### config.mk
export PLATFORM = ihp-sg13g2
export DESIGN_NAME = integer_register_read_stage
export DESIGN_NICKNAME = d
export VERILOG_FILES = /design/src/rtl/integer_register_read_stage_pkg.sv /design/src/rtl/int_rr_operand_bypass.sv /design/src/rtl/integer_register_read_stage.sv
export SDC_FILE = /design/constraint.sdc
export NUM_CORES = 1
export LEC_CHECK = 0
export ABC_AREA = 1
export BUFFER_PORTS_ARGS = -buffer_cell sg13g2_buf_2
export CORE_ASPECT_RATIO = 0.75
export CORE_UTILIZATION = 40
export DETAILED_ROUTE_END_ITERATION = 16
export HOLD_SLACK_MARGIN = 0.15
export PLACE_DENSITY_LB_ADDON = 0.2
export SYNTH_ARGS = -nofsm -noshare
export SYNTH_HDL_FRONTEND = slang
export SYNTH_SLANG_ARGS = --single-unit
### constraint.sdc
create_clock -name clk -period 1.23 [get_ports clk]
set_clock_uncertainty 0.2 [all_clocks]
set_input_delay 0.1845 -clock clk [delete_from_list [all_inputs] [get_ports clk]]
set_output_delay 0.1845 -clock clk [all_outputs]
set_load 0.02 [all_outputs]
### src/rtl/integer_register_read_stage_pkg.sv
// Shared op bundle, widths and flush-range helper for the integer RR stage.
// Optional perf counters are built when RSD_INT_RR_PERF_COUNTER_EN is defined.
package integer_register_read_stage_pkg;

    localparam int RR_AL_PTR_W = 6;
    localparam int RR_PREG_W   = 7;
    localparam int RR_DATA_W   = 32;
    localparam int RR_OPID_W   = 8;
    localparam int RR_OPC_W    = 6;
    localparam int RR_IMM_W    = 16;

    typedef logic [RR_AL_PTR_W-1:0] al_ptr_t;
    typedef logic [RR_PREG_W-1:0]   preg_t;

    typedef struct packed {
        logic [RR_OPID_W-1:0] opId;
        al_ptr_t              alPtr;
        preg_t                srcA;
        preg_t                srcB;
        preg_t                dst;
        logic [RR_OPC_W-1:0]  opcode;
        logic [RR_IMM_W-1:0]  imm;
    } IntRROp;

    // Circular [head, tail); head == tail is empty unless flushAll.
    function automatic logic in_flush_range(
        input logic    rec,
        input logic    all,
        input al_ptr_t p,
        input al_ptr_t head,
        input al_ptr_t tail
    );
        logic hit;
        if (head <= tail) hit = (p >= head) && (p < tail);
        else              hit = (p >= head) || (p < tail);
        return rec && (all || hit);
    endfunction

endpackage

### src/rtl/int_rr_operand_bypass.sv
// Per-source operand mux: lowest-index matching writeback port wins,
// otherwise the register-file read data is used.
module int_rr_operand_bypass #(
    parameter int PREG_W   = 7,
    parameter int DATA_W   = 32,
    parameter int WB_PORTS = 2
) (
    input  logic [PREG_W-1:0]   src,
    input  logic [DATA_W-1:0]   rf_data,
    input  logic [WB_PORTS-1:0] wb_valid,
    input  logic [PREG_W-1:0]   wb_dst  [WB_PORTS],
    input  logic [DATA_W-1:0]   wb_data [WB_PORTS],
    output logic [DATA_W-1:0]   opnd
);

    // Scan from the highest port down so the lowest match is applied last.
    always_comb begin
        opnd = rf_data;
        for (int w = WB_PORTS - 1; w >= 0; w--) begin
            if (wb_valid[w] && (wb_dst[w] == src)) opnd = wb_data[w];
        end
    end

endmodule

### src/rtl/integer_register_read_stage.sv
// Integer register-read stage: op latch, RF address drive, bypass, flush.
// Define RSD_INT_RR_PERF_COUNTER_EN for perfFlushCount / perfStallCount.
module integer_register_read_stage
    import integer_register_read_stage_pkg::*;
#(
    parameter int LANES    = 2,
    parameter int AL_PTR_W = RR_AL_PTR_W,
    parameter int PREG_W   = RR_PREG_W,
    parameter int DATA_W   = RR_DATA_W,
    parameter int WB_PORTS = 2
) (
    input  logic                clk,
    input  logic                rstN,
    input  logic                stall,
    input  logic                clear,
    input  logic [LANES-1:0]    inValid,
    input  IntRROp              inOp     [LANES],
    input  logic                toRecoveryPhase,
    input  logic                flushAll,
    input  logic [AL_PTR_W-1:0] flushHead,
    input  logic [AL_PTR_W-1:0] flushTail,
    output logic [PREG_W-1:0]   rfAddr   [2*LANES],
    input  logic [DATA_W-1:0]   rfData   [2*LANES],
    input  logic [WB_PORTS-1:0] wbValid,
    input  logic [PREG_W-1:0]   wbDst    [WB_PORTS],
    input  logic [DATA_W-1:0]   wbData   [WB_PORTS],
    output logic [LANES-1:0]    outValid,
    output IntRROp              outOp    [LANES],
    output logic [DATA_W-1:0]   outA     [LANES],
    output logic [DATA_W-1:0]   outB     [LANES]
`ifdef RSD_INT_RR_PERF_COUNTER_EN
    ,
    output logic [31:0]         perfFlushCount,
    output logic [31:0]         perfStallCount
`endif
);

    logic [LANES-1:0]  valid_q;
    IntRROp            op_q   [LANES];
    logic [LANES-1:0]  fl_in;
    logic [LANES-1:0]  fl_held;
    logic [DATA_W-1:0] opnd   [2*LANES];

    for (genvar i = 0; i < LANES; i++) begin : g_lane
        assign fl_in[i] = in_flush_range(toRecoveryPhase, flushAll,
                                         inOp[i].alPtr,
                                         flushHead, flushTail);
        assign fl_held[i] = in_flush_range(toRecoveryPhase, flushAll,
                                           op_q[i].alPtr,
                                           flushHead, flushTail);
        assign outValid[i] = valid_q[i] && !clear && !fl_held[i];
        assign outOp[i]    = op_q[i];
        assign outA[i]     = opnd[2*i];
        assign outB[i]     = opnd[2*i+1];
    end

    always_ff @(posedge clk or negedge rstN) begin
        if (!rstN) begin
            valid_q <= '0;
            for (int i = 0; i < LANES; i++) op_q[i] <= '0;
        end else if (!stall) begin
            valid_q <= inValid & ~fl_in & {LANES{!clear}};
            for (int i = 0; i < LANES; i++) op_q[i] <= inOp[i];
        end else begin
            valid_q <= outValid;
        end
    end

    // Even index reads srcA, odd index srcB; invalid lanes still drive.
    for (genvar g = 0; g < 2*LANES; g++) begin : g_src
        if (g % 2 == 0) begin : g_a
            assign rfAddr[g] = op_q[g/2].srcA;
        end else begin : g_b
            assign rfAddr[g] = op_q[g/2].srcB;
        end

        int_rr_operand_bypass #(
            .PREG_W   (PREG_W),
            .DATA_W   (DATA_W),
            .WB_PORTS (WB_PORTS)
        ) u_byp (
            .src      (rfAddr[g]),
            .rf_data  (rfData[g]),
            .wb_valid (wbValid),
            .wb_dst   (wbDst),
            .wb_data  (wbData),
            .opnd     (opnd[g])
        );
    end

`ifdef RSD_INT_RR_PERF_COUNTER_EN
    logic [LANES-1:0] kill;
    logic [31:0]      kill_cnt;
    logic [32:0]      flush_sum;

    assign kill = valid_q & ~outValid;

    always_comb begin
        kill_cnt = '0;
        for (int i = 0; i < LANES; i++) begin
            kill_cnt = kill_cnt + 32'(kill[i]);
        end
    end

    assign flush_sum = {1'b0, perfFlushCount} + {1'b0, kill_cnt};

    always_ff @(posedge clk or negedge rstN) begin
        if (!rstN) begin
            perfFlushCount <= '0;
            perfStallCount <= '0;
        end else begin
            perfFlushCount <= flush_sum[32] ? '1 : flush_sum[31:0];
            if (stall && |valid_q && perfStallCount != '1) begin
                perfStallCount <= perfStallCount + 32'd1;
            end
        end
    end
`endif

endmodule

# Yosys cells after proc, flatten, opt, wreduce, memory -nomap -nowiden
# Cells that the tools add are included.
[op_classes] reduce_logical=31 mul=0 shift=0 bitwise=3 div_mod_pow=0 n_mux=13 n_addsub=0 n_eq_ne=8 magnitude_cmp=9
[ops] op="32-bit two-way mux" count=8
[ops] op="7-bit equality test" count=8
[ops] op="6-bit >= comparator" count=4
[ops] op="6-bit < comparator" count=4
[ops] op="1-bit logical AND" count=20
[ops] op="1-bit logical OR" count=8
[ops] op="6-bit less-or-equal comparator" count=1
[ops] op="2-bit AND" count=2
[ops] op="1-bit two-way mux" count=4
[ops] op="1-bit logical NOT" count=3
[ops] op="2-bit two-way mux" count=1
[ops] op="2-bit NOT" count=1
[totals] ramBits=0 output_inout_bits=272 in_bits=342 latch_bits=0 rom_bits=0 register_bits=116 wordCells=79 n_memories=0

# Logic depth before layout (Yosys ltp)
# Gate-level depths: netlist (run 1).
[depth] depth_word=9 mapped_depth=14 depth_no_buf=13

# By module
# A second synthesis (run 1) with hierarchy kept.
[hier_totals] hier_cells=1568 area_unflattened_um2=18466.3
[by_module_without_submodules] mod="integer_register_read_stage" instances=1 cells_per_inst=536 seq_area_each_um2=5682.7 area_per_inst_um2=10301.8
[by_module_without_submodules] mod="int_rr_operand_bypass" instances=4 cells_per_inst=258 seq_area_each_um2=0.0 area_per_inst_um2=2041.1

# Worst setup path after synthesis (run 1)
# No wires, ideal clock.
[synth_timing] path_type="register to output" startpoint="reg, netlist name outOp[32]" endpoint="out outB[11] (netlist bit)" path_slack_ns=-0.257 t_arrival_ns=1.103 t_required_ns=0.846 n_path_buf=1 path_stages_with_launch=8 cell_sequence="dfrbpq_1 -> inv_1 -> a221oi_1 -> nand4_1 -> inv_4 -> buf_16 -> a21oi_2 -> a22oi_1"
[synth_rtl] item="to (decl)" line="integer_register_read_stage.sv:30" source="output logic [DATA_W-1:0] outB [LANES]"

==> flow_summary.yaml, run 1 <==
pwr:
  peakVddDrop_mv: 15.7
  leakage_uw: 1.03
  switchingPower_uw: 4140
  seqPwrFrac_pct: 36.3
  switching_share_pct: 26.5
  clkPwrFrac_pct: 36.9
  p_per_area_nw_per_um2: 462
  power_frac_comb_pct: 26.8
  internal_power_uw: 11500
timing:
  worst_slack_ns: -0.904
  setup_viol: 155
  drv_fanout: 1
  rsz0062_at_grt: "true"
  fmax_ghz: 0.469
  hold_violations: 0
  period_needed_ns: 2.13
  drv_slew: 0
  slew_headroom_pct: 87.9
  finalCritPeriodShare_pct: 173
  timing.hold.ws_ns: 0.105
  tightest_slew_ns: 0.302
clock_network:
  cts_root_buf: "buf_8"
  clock_latency_ns: 0.37
  cts_buffers: 49
  cts_sinks: 116
  cts_max_level: 5
  clockBufferDepth: 3
  tritoncts: "done"
  clk_pin_slew_ns: 0.03
synthesis:
  yosys.area.top_type: "dfrbpq_1"
  ys_top_cells_by_count: "nand2_1 (233), nor2_1 (133), o21ai_1 (123)"
  netlist_area_sq_um: 17700
  synth_top_area_share_pct: 32.1
  yosysMostFrequentCell: "nand2_1"
  synth.area.top_cells: "dfrbpq_1 (32%), nand2_1 (9.6%), mux2_1 (8.9%)"
  synth.distinct_cells: 31
  synth_ff_type: "dfrbpq_1"
  ys_warn_count: 1
  ys_ff_latch: 116
  ys_seq_area_share_pct: 32.1
  synth_cells: 1328
  syn_nets: 1670
  synth.avg_cell_area_sq_um: 13.3
floorplanning:
  die_area_sq_um: 60300
  tap_cells: 0
  num_rows: 47
  ioPinCount: 614
  coreArea_sq_um: 43100
  die_w_um: 278
  start_util_pct: 41.1
  die_h_um: 217
worst_setup_path:
  rr_endpoint: "valid_q[1]"
  path_class: "reg2out"
  r2r_cells: 14
  crit_path_end_kind: "primary output"
  r2r_setup_slack_ns: -0.23
  reg2reg_from: "outOp[44]"
  crit_arrival_ns: 1.75
  start_kind: "flop"
  critical_path_peak_fanout: 8
  cp_data_required_time_ns: 0.85
worst_hold_path:
  whs_endpoint: "valid_q[1]"
  whs_path_depth: 8
  min-delay-start: "flushAll"
  hp-class: "in2reg"
detailed_routing:
  postRouteAntennaNets: 0
  first_iter_violations: 1212
  drcViolationCount: 0
  vias: 15400
  first_pass_iters: 5
  wl_metal4_mm: 11.1
  wirelength_mm: 89.3
  wl_metal2_mm: 44.3
  routed_via_density: 6.25
  metal3_wirelength_mm: 33.8
  routedWlPerCell_um: 36.2
global_route:
  overflow: 0
  antenna_found_initial: 0
  grt_pass1_vias: 14300
  grt.total_usage_pct: 17.2
  grt_start_max_net_pins: 17
  grt_pass1_wl_mm: 118
status:
  status: "complete, but fails checks"
  failed_checks: "max-fanout violations, negative setup slack"
cells_and_area:
  area_growth_syn_to_layout_pct: 91.7
  fillers: 1604
  multi_input_area_sq_um: 10100
  n_antenna_cell: 0
  drive_gt1_share_pct: 46.6
  post-route-util_pct: 78.7
  nets: 2798
  regArea_sq_um: 5750
placed_design:
  hpwlAfterDp_mm: 58.4
  io_buffers: 613
  gp_congestion: 0.589
run:
  cap_violations: 0
[worst max path at each step]
stage               cells past startpoint  startpoint        to  slack (ns)
floorplan                               8    wbDst[9]  outB[11]       -0.23
global placement                       12    wbDst[6]  outA[52]       -0.49
detailed placement                     13    wbDst[6]  outB[61]       -0.50
CTS                                    10   outOp[42]  outA[25]       -0.74
global route                           11   outOp[41]  outA[24]       -0.98
finish                                 11   outOp[41]  outA[24]       -0.90
[logic make-up (layout without fill, tap and decap cells)]
logic type | Yosys count | count (layout) | share of synthesized area [%]
AO/OA/AOI/OAI | 336 | 336 | 19.1
XOR/XNOR | 35 | 35 | 2.87
buffers and inverters | 258 | 1398 | 14.4
flip-flops | 116 | 116 | 32.1
multiplexers | 87 | 87 | 8.93
AND/OR/NAND/NOR | 496 | 496 | 22.6
[through the flow]
step                cell area (sq um)  setup TNS [ns]  worst slack (ns)  power (uW)  std cells
global placement                25600          -54.46            -0.490        8570       2151
global route                    33900         -116.29            -0.979       16000       2468
finish                          33900         -102.59            -0.904       15700       2468
floorplan                       18400          -20.61            -0.230        7130       1328
CTS                             32300          -94.83            -0.744       14800       2457
detailed placement              25600          -59.08            -0.497        8620       2152
[layer usage]
| metal | track usage [%] | vias up | part of all wire (%) |
|---|---|---|---|
| Metal3 | 24.3 | 1275 | 38 |
| Metal5 | 0 | - | 0.19 |
| Metal2 | 44.4 | 7389 | 50 |
| Metal4 | 2.18 | 30 | 12 |
| Metal1 | - | 6722 | - |
[critical path, cell delays in order (launching register included)]
cell	delay (ns)
dfrbpq_2	0.22
xnor2_1	0.11
o21ai_1	0.09
nor4_2	0.14
nand2_2	0.10
buf_8	0.10
buf_8	0.09
buf_16	0.08
o21ai_1	0.14
a21oi_1	0.10
nor2_2	0.11
buf_8	0.10
[layout make-up]
cell class	count	share of cell area, %
Clock buffer	51	4.48
Clock inverter	12	0.193
Inverter	140	2.82
Multi-Input combinational cell	954	29.8
Sequential cell	116	17.0
Timing Repair Buffer	1195	45.7
[placed cells by master (no fill, tap or decap), types with 80 or more instances in the layout]
master	instances
buf_1	178
buf_2	630
buf_8	128
dfrbpq_1	80
dlygate4sd3_1	220
inv_1	116
mux2_1	87
nand2_1	179
nor2_1	108
o21ai_1	123
[state kept, by name, indices dropped and copies added, names as in the netlist]
name / flops
valid_q: 2
outOp: 114
[power by group through the flow]
stage | Sequential [uW] | Clock (uW) | Combinational [uW]
floorplan | 5830 | 0 | 1300
global placement | 5630 | 0 | 2930
detailed placement | 5650 | 0 | 2980
CTS | 5620 | 5530 | 3700
global route | 5690 | 5960 | 4390
finish | 5680 | 5780 | 4200
[repair_timing]
item	in CTS	in global routing
gates resized for setup	145	186
hold buffers	219	2
endpoints found under the hold margin	150	6
setup endpoints to repair	140	194
setup buffers	24	35
pin swaps	62	78
No activity file was read; power rests on OpenSTA's default activity.
==> inputs of run 2 (changes only) <==
Settings changed: REMOVE_ABC_BUFFERS set to 1, SYNTH_HIERARCHICAL set to 1.
==> run 2 against run 1 <==
Effect of this change:
- the run still ends with max-fanout violations, negative setup slack unresolved
- sequential share of layout area shrank 0.91 points
- count of clock-buffer cells in the layout decreased by 2
- total power grew 6.0%
- area after synthesis rose by 4.4%
- die area increased by 3.8%
==> flow_summary.yaml, run 2 <==
status:
  status: "complete, but fails checks"
  failed_checks: "max-fanout violations, negative setup slack"
synthesis:
  synthSimpleGateAreaFrac_pct: 41.4
  synth_ff_type: "dfrbpq_1"
  synth_top_area_share_pct: 30.8
  synthMuxAreaShare_pct: 10.0
  synth_comb_area_leader: "simple AND/OR/NAND/NOR gates"
  synth.area.top_cells: "dfrbpq_1 (31%), nand2_1 (15%), nand3_1 (14%)"
  netlist_area_sq_um: 18500
  yosys.area.top_type: "dfrbpq_1"
  ys_top_cells_by_count: "nand2_1 (384), nand3_1 (275), inv_1 (217)"
  ys_warn_count: 7
  ys_ff_latch: 116
  yosysMostFrequentCell: "nand2_1"
  synth.avg_cell_area_sq_um: 11.8
  synth_compound_area_share_pct: 3.52
  synth.distinct_cells: 31
  synth_xor_xnor_area_share_pct: 1.81
  synth_cells: 1568
  ys_seq_area_share_pct: 30.8
cells_and_area:
  drive_gt1_share_pct: 39.7
  n_antenna_cell: 0
  post-route-util_pct: 79.8
  multi_input_area_sq_um: 10900
  final_common_cell: "buf_2"
  fillers: 1587
  nets: 3072
  regArea_sq_um: 5750
  layout_common_cells: "buf_2 (596), nand2_1 (293), nand3_1 (275)"
  area_growth_syn_to_layout_pct: 94.1
  largest_reg_flops: 114
  fin_cells: 2740
worst_setup_path:
  cp_data_required_time_ns: 0.85
  crit_path_end_kind: "primary output"
  path_class: "reg2out"
  crit_arrival_ns: 1.81
  reg2reg_from: "outOp[43]"
  critical_path_peak_fanout: 7
  rr_endpoint: "valid_q[1]"
  r2r_setup_slack_ns: -0.14
  start_kind: "flop"
  r2r_cells: 16
pwr:
  p_per_area_nw_per_um2: 463
  total_power_uw: 16600
  internal_power_uw: 12000
  leakage_uw: 1.06
  seqPwrFrac_pct: 34.5
  power_frac_comb_pct: 30.4
  switchingPower_uw: 4610
  switching_share_pct: 27.8
  clkPwrFrac_pct: 35.2
  peakVddDrop_mv: 17.3
floorplanning:
  die_area_sq_um: 62600
  die_w_um: 283
  die_h_um: 221
  tap_cells: 0
  num_rows: 48
  ioPinCount: 614
  coreArea_sq_um: 44900
  start_util_pct: 41.1
detailed_routing:
  wirelength_mm: 104
  vias: 17500
  postRouteAntennaNets: 0
  routedWlPerCell_um: 37.8
  first_pass_iters: 7
  drcViolationCount: 0
  first_iter_violations: 2049
  routed_via_density: 6.40
timing:
  hold_violations: 0
  drv_slew: 0
  rsz0062_at_grt: "true"
  setup_viol: 170
  timing.hold.ws_ns: 0.0923
  tightest_slew_ns: 0.297
  fmax_ghz: 0.456
  drv_fanout: 1
  worst_slack_ns: -0.964
  finalCritPeriodShare_pct: 178
  slew_headroom_pct: 88.2
  period_needed_ns: 2.19
global_route:
  grt_pass1_vias: 15900
  grt.total_usage_pct: 18.7
  antenna_found_initial: 0
  overflow: 0
  grt_pass1_wl_mm: 131
  grt_start_max_net_pins: 17
clock_network:
  clock_latency_ns: 0.37
  cts_root_buf: "buf_8"
  clk_pin_slew_ns: 0.03
  cts_sinks: 116
  cts_max_level: 5
  clockBufferDepth: 3
  tritoncts: "done"
  cts_buffers: 49
placed_design:
  gp_congestion: 0.608
  hpwlAfterDp_mm: 60.4
  place_inst: 2403
  dpl_worst_slack_ns: -0.412
  io_buffers: 613
worst_hold_path:
  whs_path_depth: 9
  whs_endpoint: "valid_q[1]"
  min-delay-start: "flushAll"
  hp-class: "in2reg"
run:
  cap_violations: 0
[run 2: changes by cell type in the layout (fill, tap and decap cells not counted), moves of 49 or more]
| cell | previous run | this run |
|---|---|---|
| nand3_1 | 11 | 275 |
| nand2_1 | 179 | 293 |
| o21ai_1 | 123 | 28 |
| a21oi_2 | 78 | 7 |
| nand2_2 | 57 | 106 |
| nand2b_1 | 7 | 142 |
| nor2_1 | 108 | 52 |
| a22oi_1 | 75 | 17 |
| buf_8 | 128 | 191 |
| inv_1 | 116 | 208 |
[run 2: cell type report]
type / count / area share (%)
Timing Repair Buffer: 1220 / 45.2
Multi-Input combinational cell: 1115 / 30.5
Sequential cell: 116 / 16.0
Clock buffer: 49 / 4.20
Inverter: 228 / 3.88
Clock inverter: 12 / 0.182
[run 2: timing repair]
| item | 4_1_cts | 5_1_grt |
|---|---|---|
| setup endpoints to repair | 176 | 215 |
| gates resized for setup | 199 | 268 |
| setup buffers | 27 | 31 |
| hold buffers | 232 | 7 |
| pin swaps | 40 | 101 |
| endpoints found under the hold margin | 171 | 21 |
[run 2: cell families (layout without fill, tap and decap cells)]
| logic type | after synthesis | count (layout) |
|---|---|---|
| and+or+nand+nor | 922 | 922 |
| buffers and inverters | 337 | 1509 |
| DFF | 116 | 116 |
| muxes | 102 | 102 |
| AOI/OAI and AO/OA | 68 | 68 |
| xor gates and xnor gates | 23 | 23 |
[run 2: worst max-delay path: stages (launching register included)]
cell and delay [ns]:
dfrbpq_2 0.21, buf_2 0.13, a22oi_1 0.15, nand2_1 0.11
nor2_2 0.08, nand2_2 0.10, inv_4 0.05, buf_16 0.09
buf_8 0.09, nand2_1 0.13, nand2_1 0.14, buf_2 0.14
[run 2: stage by stage]
stage / setup TNS (ns) / area, sq um
after detailed placement: -47.10 / 26600
final: -103.35 / 35900
after floorplan: -120.04 / 17500
after CTS: -87.41 / 33700
after global placement: -44.74 / 26600
after global routing: -115.60 / 35900
[run 2: worst max path at each step]
stage	end	depth (start not counted)	from
2_1_floorplan	outA[0]	7	outOp[42]
3_3_place_gp	outA[36]	13	wbDst[5]
3_5_place_dp	outA[1]	13	wbDst[1]
4_1_cts	outA[1]	12	outOp[41]
5_1_grt	outA[7]	12	outOp[36]
6_report	outA[7]	11	outOp[38]
[run 2: power by group through the flow]
stage          registers [uW]  logic, uW  clock network (uW)
2_1_floorplan            5880       1140                   0
3_3_place_gp             5620       3230                   0
3_5_place_dp             5620       3270                   0
4_1_cts                  5620       4170                5510
6_report                 5720       5040                5840
5_1_grt                  5730       5230                5970
[run 2: metal layers]
layer   wire (um)  track usage (%)  part of all wire (%)
Metal5        973           0.0383                  0.94
Metal2      47100             47.2                    45
Metal4      17400             5.42                    17
Metal3      38200             25.5                    37
